File: src/rtl/new_game_text_renderer.sv
// new_game_text_renderer: maps VGA pixels onto 8 glyph slots, reads the 20x20 letter ROM
// and emits a 3-clock-latency pixel_on with per-slot frame-counted blinking.
module new_game_text_renderer #(
    parameter int          TEXT_X0      = 220,
    parameter int          TEXT_Y0      = 230,
    parameter int          PITCH        = 24,
    parameter int          NUM_LETTERS  = 8,
    parameter int          BLINK_FRAMES = 30,
    parameter logic [7:0]  BLINK_MASK   = 8'b11110000
) (
    input  logic         clock_25_i,
    input  logic         reset_i,
    input  logic         enable_i,
    input  logic [9:0]   pixel_x_i,
    input  logic [9:0]   pixel_y_i,
    input  logic         frame_tick_i,
    output logic [3:0]   selected_letter_o,
    input  logic [399:0] letter_count_i,
    output logic         pixel_on_o
);
    typedef enum logic {SHOW, HIDE} state_t;
    localparam logic [9:0] SPAN = 10'(NUM_LETTERS * PITCH);
    localparam logic [7:0] LAST = 8'(BLINK_FRAMES - 1);
    logic [9:0] dx, dy, base;
    logic [2:0] slot;
    logic [4:0] col_d, row_d, row1_q, col1_q, row2_q, col2_q;
    logic       in_box, hit_d, hit1_q, hit2_q, blink1_q, blink2_q;
    logic [8:0] pos;
    logic       pixel_on_d;
    state_t     state_q, state_d;
    logic [7:0] cnt_q, cnt_d;
    // Slot select by comparison chain so no divider is inferred.
    always_comb begin
        dx = pixel_x_i - 10'(TEXT_X0);
        dy = pixel_y_i - 10'(TEXT_Y0);
        slot = '0;
        base = '0;
        for (int k = 1; k < NUM_LETTERS; k++)
            if (dx >= 10'(k * PITCH)) begin
                slot = 3'(k);
                base = 10'(k * PITCH);
            end
        col_d = 5'(dx - base);
        row_d = dy[4:0];
        in_box = pixel_x_i >= 10'(TEXT_X0) && pixel_y_i >= 10'(TEXT_Y0) && dx < SPAN && dy < 10'd20;
        hit_d = enable_i && in_box && col_d < 5'd20;
    end
    // Row-major bitmap, MSB at top-left; only meaningful while hit2_q is set.
    always_comb begin
        pos = 9'd399 - (9'(row2_q) * 9'd20 + 9'(col2_q));
        pixel_on_d = hit2_q && letter_count_i[pos] && !(blink2_q && state_q == HIDE);
    end
    always_comb begin
        state_d = state_q;
        cnt_d = cnt_q;
        if (!enable_i) begin
            state_d = SHOW;
            cnt_d = '0;
        end else if (frame_tick_i) begin
            cnt_d = (cnt_q == LAST) ? 8'd0 : cnt_q + 8'd1;
            state_d = (cnt_q == LAST) ? ((state_q == SHOW) ? HIDE : SHOW) : state_q;
        end
    end
    always_ff @(posedge clock_25_i or posedge reset_i) begin
        if (reset_i) begin
            selected_letter_o <= '0;
            row1_q <= '0;
            col1_q <= '0;
            hit1_q <= 1'b0;
            blink1_q <= 1'b0;
            row2_q <= '0;
            col2_q <= '0;
            hit2_q <= 1'b0;
            blink2_q <= 1'b0;
            pixel_on_o <= 1'b0;
            state_q <= SHOW;
            cnt_q <= '0;
        end else begin
            if (in_box) selected_letter_o <= {1'b0, slot};
            row1_q <= row_d;
            col1_q <= col_d;
            hit1_q <= hit_d;
            blink1_q <= BLINK_MASK[slot];
            row2_q <= row1_q;
            col2_q <= col1_q;
            hit2_q <= hit1_q;
            blink2_q <= blink1_q;
            pixel_on_o <= pixel_on_d;
            state_q <= state_d;
            cnt_q <= cnt_d;
        end
    end
endmodule

File: config.mk
export PLATFORM = ihp-sg13g2
export DESIGN_NAME = new_game_text_renderer
export DESIGN_NICKNAME = d
export VERILOG_FILES = /design/src/rtl/new_game_text_renderer.sv
export SDC_FILE = /design/constraint.sdc
export NUM_CORES = 1
export LEC_CHECK = 0
export BUFFER_PORTS_ARGS = -buffer_cell sg13g2_buf_1
export CAP_MARGIN = 20
export CORE_MARGIN = 20
export CORE_UTILIZATION = 49
export DETAILED_ROUTE_END_ITERATION = 8
export PLACE_DENSITY = 0.95
export SLEW_MARGIN = 20
export SYNTH_ARGS = -nofsm -noshare
export SYNTH_HDL_FRONTEND = slang
export SYNTH_SLANG_ARGS = --single-unit
export TNS_END_PERCENT = 5
File: constraint.sdc
create_clock -name clock_25_i -period 3.26 [get_ports clock_25_i]
set_input_delay 0.326 -clock clock_25_i [delete_from_list [all_inputs] [get_ports clock_25_i]]
set_output_delay 0.326 -clock clock_25_i [all_outputs]
set_load 0.005 [all_outputs]
======== Word-level counts from Yosys, hierarchy flattened ========
Memory sizes are Yosys's and may differ from the RTL's. A register that Yosys moved wholly into a read port is not among the register bits.
Index checks and enable logic that the tools add are counted.
operators by class
  multipliers ............................. 1
  eq/ne operators ......................... 3
  multiplexer cells ....................... 23
  order comparisons ....................... 13
  $add $sub $neg .......................... 6
  reduce and logical (&&, ||, !) cells .... 10
operators by type and width
  cell                     number
  $ge A10 B8 Y1 const B    4
  $mux W5                  7
  $ge A10 B7 Y1 const B    3
  $mux W8                  3
  $sub A10 B8 Y10 const B  2
  $mux W3                  6
  $ge A10 B5 Y1 const B    1
  $ge A10 B6 Y1 const B    1
  $lt A10 B5 Y1 const B    1
  $lt A10 B8 Y1 const B    1
  $lt A9 B10 Y1 const B    1
  $add A9 B5 Y9            1
  $bmux W1 S9              1
  $sub A9 B9 Y9 const A    1
  $add A8 B1 Y8 const B    1
  $eq A8 B5 Y1 const B     1
  $logic_and A1 B1 Y1      8
  $mul A5 B3 Y7 const B    1
  $mux W1                  6
  $lt A5 B5 Y1 const B     1
  $sub A5 B5 Y5            1
  $ne A2 B1 Y1 const B     2
  $reduce_and A2 Y1        1
  $logic_not A1 Y1         1
word-level totals
  bits in read-only memories .............. 8
  flip-flop bits (word level) ............. 36
  memories ................................ 1
  output and inout port bits .............. 5
memories
  memory           words  bits a word  read ports  clocked after Yosys merged registers in  wr ports  RTL line  source
  (no name shown)  8      1            1           1                                        0         83        blink1_q <= BLINK_MASK[slot];

======== Longest topological paths before layout ========
Gate-level depths: netlist (run 1).
  depth after elaboration ................. 12
  mapped depth ............................ 14
  depth with buffers taken out ............ 9

======== Worst setup path before layout (run 1) ========
No wires, ideal clock.
  path type ............................... register to register
  from .................................... reg row2_q[1]
  to ...................................... reg pixel_on_o
  arrival ................................. 1.649 ns
  stages on the path, launching flop included .. 14
  slack ................................... 1.493 ns
  setup time .............................. 0.118 ns
  buffers on the path ..................... 4
  required time ........................... 3.142 ns
  cell sequence ........................... dfrbpq_1 -> buf_8 -> buf_8 -> xor2_1 -> mux2_1 -> a21oi_2 -> and4_1 -> buf_2 -> buf_8 -> o21ai_1 -> nand3_1 -> and4_1 -> mux4_1 -> and3_1
on the way
  cells in the longest elaborated chain, start to end .. 7
ends and longest elaborated chain
  item                               RTL line  source
  from (decl)                        26        logic [4:0] col_d, row_d, row1_q, col1_q, row2_q, col2_q;
  from (signal assigned)             84        row2_q <= row1_q;
  $mul A5 B3 Y7                      50        pos = 9'd399 - (9'(row2_q) * 9'd20 + 9'(col2_q));
  $add A9 B5 Y9                      50
  $sub A9 B9 Y9                      50
  $bmux W1 S9                        51        pixel_on_d = hit2_q && letter_count_i[pos] && !(blink2_q && state_q == HIDE);
  $mux W1 (implied by the code)      51
  $logic_and A1 B1 Y1 (2 in series)  51
  named net pixel_on_d               29        logic pixel_on_d;
  to (signal assigned)               88        pixel_on_o <= pixel_on_d;
  to (decl)                          19        output logic pixel_on_o
The timed path passes the listed nets, and every way through them passes these cells. The select of a mux whose other input is x is not followed.
A chain may end at the register's enable or synchronous reset.

======== Worst setup path after layout (run 1) ========
Ends and elaborated chain as after synthesis.

==> metrics, run 1 <==
main area contributors after synthesis mux4_1 51%, dfrbpq_1 19%, buf_1 2.4%; Synth-to-Final Area Change 33.7%; die width 179 um; nets@finish between 1k and 1.5k; Buf/Inv on CP 4; Placed Area between 10000 and 15000 um2; pre-CTS setup slack between 0.7 and 0.8 ns; global-route wire length before repair about 52000 um; Commonest cells post-synth 126 x mux4_1, 37 x dfrbpq_1, 31 x buf_1, 29 x nor2_1, 22 x o21ai_1; Final Power about 1.8 mW; Max Buffers Root-to-Sink 2; status finished, final reports clean; Setup TNS Final 0 ns; max_slew headroom about four fifths; Yosys reg bits 37; unrepaired setup endpoints after global routing false; share of post-route cells with drive strength above 1 about 1.4%; die height approximately 180 um; cts hold-fix bufs 0; global routing usage on Metal2 38.3%; Hold Crit Class flip-flop to flip-flop; CP most frequent cell buf_1; gpl congestion about 0.8; Tap Count 0; Distinct cells, synth 32; Fmax 0.390 GHz; Avg Synthesized Cell Area between 20 and 25 um2; fin crit share around 80%; Critical Path Slowest Stage Cell a221oi_1; crit-path cells buf_1 > xnor2_1 > nor2_1 > a221oi_1 > a22oi_1 > buf_1 > buf_1 > buf_1 > nand3b_1 > nand3_1 > and4_1 > mux4_1 > and3_1; # resized after CTS 0; Via density approximately 7.2; Tot GR Track Use approximately 15%; core footprint 18900 um2; CTS tree done; wire per inst about 44 um; Fillers just under 900; clock buffer count from CTS 9; Synth top area share between 50 and 60%; setup ws final 0.697 ns; Non-Filler Instances ~890; via count 6381; Metal4 routed WL between 4000 and 5000 um; I/O pins 429; net count after synthesis 870; Post-Route WL around 39000 um; Most Crowded Layer GR Metal2; maximum fanout along the worst path 8; Clock Skew between 0.0015 and 0.002 ns; maxcap violations 0; post-synth top area cell mux4_1; total of warnings raised by yosys 1; max-fanout violation count 0; Mapped Area approximately 9500 um2; ys flop type dfrbpq_1; drt first-iter violations 670; crit path capture type flip-flop; grt ovf 0; kind of critical path flip-flop to flip-flop; placed cell count a little under 900; leakage 478 nW; initial core utilization between 50 and 60%; DRC 0; Slew @ Worst Pin ~0.54 ns; initial antenna violation count 0; sequential area share after synthesis between 10% and 20%; Syn Inst Count ~450; Worst-Skew Late Latency roughly 0.16 ns; CP Data Arrival Time 2.61 ns; Slew Limit Fails 0; DRT Metal2 WL roughly 19000 um; peak supply drop roughly 3.3 mV; pin count of the biggest net entering global routing 9; dpl hpwl between 30000 and 40000 um; GRT Metal4 Usage under 10%; die area between 30000 and 40000 um2; ANT cells 0; vias in the first global route 6067; CP top delay family buffers and inverters; Reg area 1810 um2; H-Tree Depth 3; Clock Root Buffer buf_8; Metal3 Use GR a little under a quarter; Metal3 routed WL roughly 16000 um; Startpoint Class flip-flop; post-route cell area 12700 um2; Setup-failing EPs final 0; Antenna Nets Post-Route 0; CTS sink count 37; Worst Path Required ~3.3 ns; count leader, synth mux4_1; area of the multi-input gates ~7000 um2; Pwr Density between 100 and 150 nW/um2; max incr delay on CP roughly 0.33 ns; final hold violation count 0; 1st-pass router iterations 5; num rows 36; Port Buf Inserts roughly 430; Final Critical Period about 2.6 ns; setup bufs post-CTS 0; clk slew on worst S/H paths around 0.030 ns
==> worst paths after layout <==
check                                    start  cells after the start  slack, ns                    to
max                        row2_q[1]$_DFF_PP0_                     13       0.70  pixel_on_o$_DFF_PP0_
max in group asynchronous              reset_i                      5       2.06  cnt_q[6]$_DFFE_PP0P_
min                           hit1_q$_DFF_PP0_                      0       0.19      hit2_q$_DFF_PP0_
min reg2reg                   hit1_q$_DFF_PP0_                      0       0.19      hit2_q$_DFF_PP0_
max reg2reg                row2_q[1]$_DFF_PP0_                     13       0.70  pixel_on_o$_DFF_PP0_
min in group asynchronous              reset_i                      2       0.45   row2_q[4]$_DFF_PP0_
==> per-layer routing <==
metal	vias up	share of wire, %
Metal1	2862	-
Metal3	506	42
Metal5	-	0.036
Metal2	3009	48
Metal4	4	11
==> placed cells by master, fill, tap and decap left out, drive strengths merged <==
master  instances
and4            7
nor2           29
and2           10
or3             2
nand4           3
or2             3
nand2          15
nand3          10
a21o            5
and3            6
a21oi          21
xor2            9
a22oi          11
dfrbpq         37
mux4          126
nor3            5
o21ai          22
tielo           1
buf           493
nor4            8
nor2b           3
nand3b          8
inv            18
xnor2          14
nand2b          7
mux2            7
a221oi          7
==> final cells by class <==
type                       instances  share of cell area, %
inverter                          15                  0.644
clock inverter                     3                  0.129
clock buffer                       9                   1.67
timing repair buffer             484                   27.7
multi-input combinational        338                   55.5
tie                                1                 0.0572
sequential                        37                   14.3
==> logic make-up after synthesis <==
| kind of cell | after synthesis | synth area share [%] |
|---|---|---|
| muxes | 133 | 52.0 |
| and+or+nand+nor | 116 | 11.5 |
| xor gates and xnor gates | 23 | 3.52 |
| DFF | 37 | 19.1 |
| buffers and inverters | 70 | 6.64 |
| other | 1 | 0.0765 |
| AOI/OAI and AO/OA | 66 | 7.23 |
==> per-stage QoR <==
| step | util [%] | hold slack, ns |
|---|---|---|
| after floorplan | - | 0.184 |
| after global placement | 66.0 | 0.184 |
| after detailed placement | 66.0 | 0.185 |
| after CTS | 67.2 | 0.188 |
| after global routing | 67.2 | 0.195 |
| final | 67.2 | 0.192 |
==> report_power, final <==
group,switching (mW),internal (mW)
Sequential,0.0184,0.645
Combinational,0.344,0.429
Clock,0.113,0.205
==> sequential cells by signal, indices dropped and copies added, names as in the netlist, 3 cells and up <==
name and cells:
col1_q 5, selected_letter_o 3, row1_q 5, cnt_q 8, col2_q 5, row2_q 5
==> worst reg2reg max path: stages (launching register included) <==
cell and delay [ns]:
dfrbpq_1 0.24, buf_1 0.19, xnor2_1 0.29, nor2_1 0.10, a221oi_1 0.33, a22oi_1 0.22, buf_1 0.15, buf_1 0.13
buf_1 0.14, nand3b_1 0.13, nand3_1 0.07, and4_1 0.14, mux4_1 0.17, and3_1 0.12
Note: power is estimated with default switching activity, not from simulation.
==> run 2, diff against run 1 <==
CORE_UTILIZATION = 45   (was 49)
PLACE_DENSITY = 0.89   (was 0.95)
clock period = 2.4 ns   (was 3.26 ns; I/O delays follow)
==> run 2 against run 1 <==
Net effect: register-to-register slack got worse by 0.53 ns; clock power rose by 38%; cell area rose by 0.80%; via count fell by 0.99%; fmax rose by 15%; die area rose by 6.9%.
==> metrics, run 2 (synthesis results as in run 1) <==
Post-Route WL 39700 um (+2.5%); status finished, final reports clean; die area 34300 um2 (+6.9%); final hold violation count 0 (unchanged); die height 185 um (+3.4%); # resized after CTS 0 (unchanged); Worst-Skew Late Latency 0.17 ns (about the same); Tot GR Track Use 14.7% (-0.72 points); Post-Route Utilization 63.0% (-4.1 points); Port Buf Inserts 427 (unchanged); Antenna Nets Post-Route 0 (unchanged); kind of critical path flip-flop to flip-flop; hold slack 0.154 ns (-0.0380 ns); Fillers 950 (+9.6%); Metal3 routed WL 16900 um (+4.8%); gpl congestion 0.765 (-1.6%); commonest non-fill, non-tap cells in the layout 483 x buf_1, 126 x mux4_1, 37 x dfrbpq_1; CP Data Arrival Time 2.29 ns (-0.32 ns); Reg area 1810 um2 (unchanged); fin crit share 93.0% (+14 points); Clock Root Buffer buf_8; pin count of the biggest net entering global routing 9 (unchanged); I/O pins 429 (unchanged); DRC 0 (unchanged); clk slew on worst S/H paths 0.03 ns (about the same); vias in the first global route 6237 (+2.8%); grt ovf 0 (unchanged); DRT Metal2 WL 19000 um (+2.1%); Final Critical Period 2.23 ns (-0.331 ns); Slew @ Worst Pin 0.392 ns (-0.144 ns); Synth-to-Final Area Change 34.8%; area of the multi-input gates 7040 um2 (unchanged); Fmax 0.448 GHz (+15%); Pwr Density 187 nW/um2 (+35%); Metal4 routed WL 3810 um (-7.0%); max-fanout violation count 0 (unchanged); top sig layer Metal5; wire per inst 44.4 um (+1.4%); num rows 37 (+2.8%); share of post-route cells with drive strength above 1 2.34% (+0.99 points); Setup TNS Final 0 ns (unchanged); peak supply drop 3.30 mV (+0.83%); 1st-pass router iterations 5 (unchanged); maxcap violations 0 (unchanged); unrepaired setup endpoints after global routing false; reg2reg start row2_q[1]$_DFF_PP0_; maximum fanout along the worst path 8 (unchanged); Placed Area 12600 um2 (+0.82%); Most flops, register cnt_q; max_slew headroom 84.4% (+5.8 points); Clock Skew 0.00368 ns (+0.00199 ns); max reg flops 8 (unchanged); nets@finish 1319 (+0.69%); setup bufs post-CTS 0 (unchanged); worst hold start pixel_x_i[1]; Slew Limit Fails 0 (unchanged); CTS sink count 37 (unchanged); CTS tree done; leakage 563 nW (+18%); Final Power 2.39 mW (+36%); dpl hpwl 36600 um (+1.5%); via count 6318 (-0.99%); Hold Crit Class input port to flip-flop; cts hold-fix bufs 0 (unchanged); core footprint 20300 um2 (+7.4%); ANT cells 0 (unchanged); global-route wire length before repair 53400 um (+2.1%); placed cell count 884 (+1.0%); crit path capture type flip-flop; Max Buffers Root-to-Sink 2 (unchanged); Setup crit start row2_q[1]$_DFF_PP0_; Setup-failing EPs final 0 (unchanged); initial antenna violation count 0 (unchanged); Startpoint Class flip-flop; setup ws final 0.169 ns (-0.529 ns); Worst Path Required 2.46 ns (-0.85 ns); Via density 7.05 (-2.0%); pre-CTS setup slack 0.240 ns (-0.544 ns); commonest non-fill, non-tap cell in the layout buf_1; post-route cell area 12800 um2 (+0.80%); die width 185 um (+3.4%); initial core utilization 46.8% (-3.5 points); H-Tree Depth 3 (unchanged); clock buffer count from CTS 9 (unchanged); Tap Count 0 (unchanged); drt first-iter violations 693 (+3.4%); Non-Filler Instances 896 (+1.0%)
## run 2: cell count changes in the layout (fill, tap and decap cells not counted)
cell   delta
buf_2     +7
buf_4     +1
buf_8     +1
## run 2: worst max-delay path, stage by stage, from the launching register on
cell	delay, ns
dfrbpq_1	0.29
xnor2_1	0.15
buf_1	0.16
nor3_1	0.07
a221oi_1	0.25
nand4_1	0.44
nand2b_1	0.27
a21oi_1	0.12
and4_1	0.11
mux4_1	0.18
and3_1	0.08
## run 2: power by group
part | switching, mW | internal, mW | total, mW
registers | 0.0264 | 0.877 | 0.903
clock network | 0.159 | 0.278 | 0.438
logic | 0.467 | 0.586 | 1.05
total | 0.652 | 1.74 | 2.39
## run 2: per-layer routing
metal   track usage, %  vias up
Metal3            22.2      499
Metal4            2.56       12
Metal1               -     2880
Metal2            35.8     2927
Metal5               0        -
## run 2: final timing paths
kind                            slack (ns)  cells past startpoint                   end
worst max-delay path                  0.17                     10  pixel_on_o$_DFF_PP0_
worst min-delay path                  0.15                      1   col1_q[1]$_DFF_PP0_
worst max register to register        0.17                     10  pixel_on_o$_DFF_PP0_
worst min register to register        0.19                      0   col2_q[4]$_DFF_PP0_
max in group asynchronous             1.52                      4   col1_q[0]$_DFF_PP0_
min in group asynchronous             0.42                      2   col2_q[4]$_DFF_PP0_
## run 2: cell type report
type	count	share of cell area (%)
Multi-Input combinational cell	338	55.0
Timing Repair Buffer	493	28.3
Sequential cell	37	14.2
Clock buffer	9	1.66
Inverter	15	0.639
Clock inverter	3	0.128
Tie cell	1	0.0568
==> run 3, diff against run 2 <==
PLACE_DENSITY = 0.87   (was 0.89)
REMOVE_ABC_BUFFERS = 1   (was default)
SETUP_SLACK_MARGIN = 0.4   (was default)
==> run 3 against run 2 <==
Net effect: global-route usage decreased by 0.34 points; largest power group unchanged; register-to-register slack improved by 0.32 ns; power decreased by 0.47%; flip-flop and latch count unchanged; sequential share of layout area decreased by 0.086 points.
==> metrics, run 3 (synthesis results as in run 1) <==
maximum fanout along the worst path 8 (unchanged); num rows 37 (unchanged); nets@finish 1327 (+0.61%); Tot GR Track Use 14.3% (-0.34 points); Worst Path Required 2.45 ns (about the same); H-Tree Depth 3 (unchanged); DRC 0 (unchanged); Final Critical Period 1.91 ns (-0.317 ns); CTS sink count 37 (unchanged); global-route wire length before repair 52500 um (-1.7%); Worst-Skew Late Latency 0.16 ns (about the same); ANT cells 0 (unchanged); Post-Route WL 39300 um (-1.1%); via count 6334 (+0.25%); Tap Count 0 (unchanged); Startpoint Class flip-flop; post-route cell area 12900 um2 (+0.81%); Slew Limit Fails 0 (unchanged); dpl hpwl 36300 um (-0.94%); vias in the first global route 6083 (-2.5%); max-fanout violation count 0 (unchanged); Clock Skew 0.00195 ns (-0.00173 ns); final hold violation count 0 (unchanged); status finished, final reports clean; drt first-iter violations 754 (+8.8%); initial core utilization 46.8% (unchanged); Clock Root Buffer buf_8; Port Buf Inserts 427 (unchanged); core footprint 20300 um2 (unchanged); peak supply drop 2.10 mV (-36%); Hold Crit Class input port to flip-flop; CTS tree done; worst hold start pixel_x_i[0]; gpl congestion 0.755 (-1.3%); leakage 562 nW (-0.19%); Reg-to-Reg End pixel_on_o$_DFF_PP0_; Fillers 923 (-2.8%); wire per inst 43.5 um (-2.0%); pin count of the biggest net entering global routing 9 (unchanged); Placed Area 12600 um2 (+0.12%); r2r setup slk 0.49 ns (+0.32 ns); worst-case reg-to-reg path depth 12 (+2); Max Buffers Root-to-Sink 2 (unchanged); placed cell count 885 (+0.11%); Final Power 2.38 mW (-0.47%); Slew @ Worst Pin 0.460 ns (+0.0679 ns); Fmax 0.522 GHz (+17%); clock buffer count from CTS 9 (unchanged); die width 185 um (unchanged); max reg flops 8 (unchanged); reg2reg start row2_q[1]$_DFF_PP0_; die height 185 um (unchanged); Via density 7.01 (-0.63%); Setup-failing EPs final 0 (unchanged); die area 34300 um2 (unchanged); commonest non-fill, non-tap cell in the layout buf_1; CP Data Arrival Time 1.96 ns (-0.33 ns); Non-Filler Instances 904 (+0.89%); Most flops, register cnt_q; I/O pins 429 (unchanged); Pwr Density 185 nW/um2 (-1.3%); max_slew headroom 81.7% (-2.7 points); clk slew on worst S/H paths 0.03 ns (about the same); 1st-pass router iterations 5 (unchanged); grt ovf 0 (unchanged); share of post-route cells with drive strength above 1 4.09% (+1.7 points); kind of critical path flip-flop to flip-flop; Antenna Nets Post-Route 0 (unchanged); Hold Path Depth 1 (unchanged); commonest non-fill, non-tap cells in the layout 478 x buf_1, 126 x mux4_1, 35 x dfrbpq_1; unrepaired setup endpoints after global routing false; crit path capture type flip-flop; Hold EP col1_q[0]$_DFF_PP0_; fin crit share 79.7% (-13 points); Synth-to-Final Area Change 35.8%; initial antenna violation count 0 (unchanged); maxcap violations 0 (unchanged)
## run 3: report_power, final
| group | internal (mW) | total (mW) | switching [mW] |
|---|---|---|---|
| Clock | 0.278 | 0.427 | 0.149 |
| Combinational | 0.598 | 1.05 | 0.455 |
| Sequential | 0.878 | 0.902 | 0.0243 |
| Total | 1.75 | 2.38 | 0.627 |
## run 3: routing by layer
metal   global-route usage, %  routed length [um]  up-vias
Metal5                      0                   0        -
Metal4                   2.77                3490        0
Metal3                   21.5               16800      462
Metal2                   34.9               19000     2971
Metal1                      -                   -     2901
## run 3: critical path, stage by stage (launching register included)
cell and delay, ns:
dfrbpq_2 0.21, buf_2 0.11, or2_1 0.09, a21oi_2 0.11, a221oi_1 0.18, buf_2 0.13
and4_2 0.22, buf_2 0.14, nor4_1 0.06, a21oi_1 0.10, and4_1 0.18, mux4_1 0.16
and3_1 0.11
## run 3: worst max-delay path by stage
stage / startpoint / to / cells after the start
floorplan: col2_q[0]$_DFF_PP0_ / pixel_on_o$_DFF_PP0_ / 7
global placement: row2_q[1]$_DFF_PP0_ / pixel_on_o$_DFF_PP0_ / 10
detailed placement: row2_q[1]$_DFF_PP0_ / pixel_on_o$_DFF_PP0_ / 10
CTS: col2_q[0]$_DFF_PP0_ / pixel_on_o$_DFF_PP0_ / 10
global route: col2_q[1]$_DFF_PP0_ / pixel_on_o$_DFF_PP0_ / 9
finish: row2_q[1]$_DFF_PP0_ / pixel_on_o$_DFF_PP0_ / 12
## run 3: cell type report
cell class / instances / area (um2) / share of cell area [%]
clock buffers: 9 / 212 / 1.65
clock inverters: 3 / 16.3 / 0.127
inverters: 15 / 81.6 / 0.634
multi-input cells: 338 / 7040 / 54.6
flip-flops and latches: 37 / 1820 / 14.1
tie cells: 1 / 7.26 / 0.0563
repair buffers: 501 / 3710 / 28.8
## run 3: timing repair
item                       CTS  global route
hold buffers                 0             0
pin swaps                    4             4
resized for setup            2            12
setup buffers                3             4
setup endpoints to repair    1             1
## run 3: per-stage QoR
stage	worst slack (ns)	util (%)	hold slack, ns	setup TNS [ns]
6_report	0.486	63.6	0.156	0
4_1_cts	0.401	63.2	0.148	0
3_5_place_dp	0.209	62.0	0.186	0
3_3_place_gp	0.343	62.0	0.185	0
2_1_floorplan	-2.01	-	0.184	-2.01
5_1_grt	0.413	63.6	0.143	0
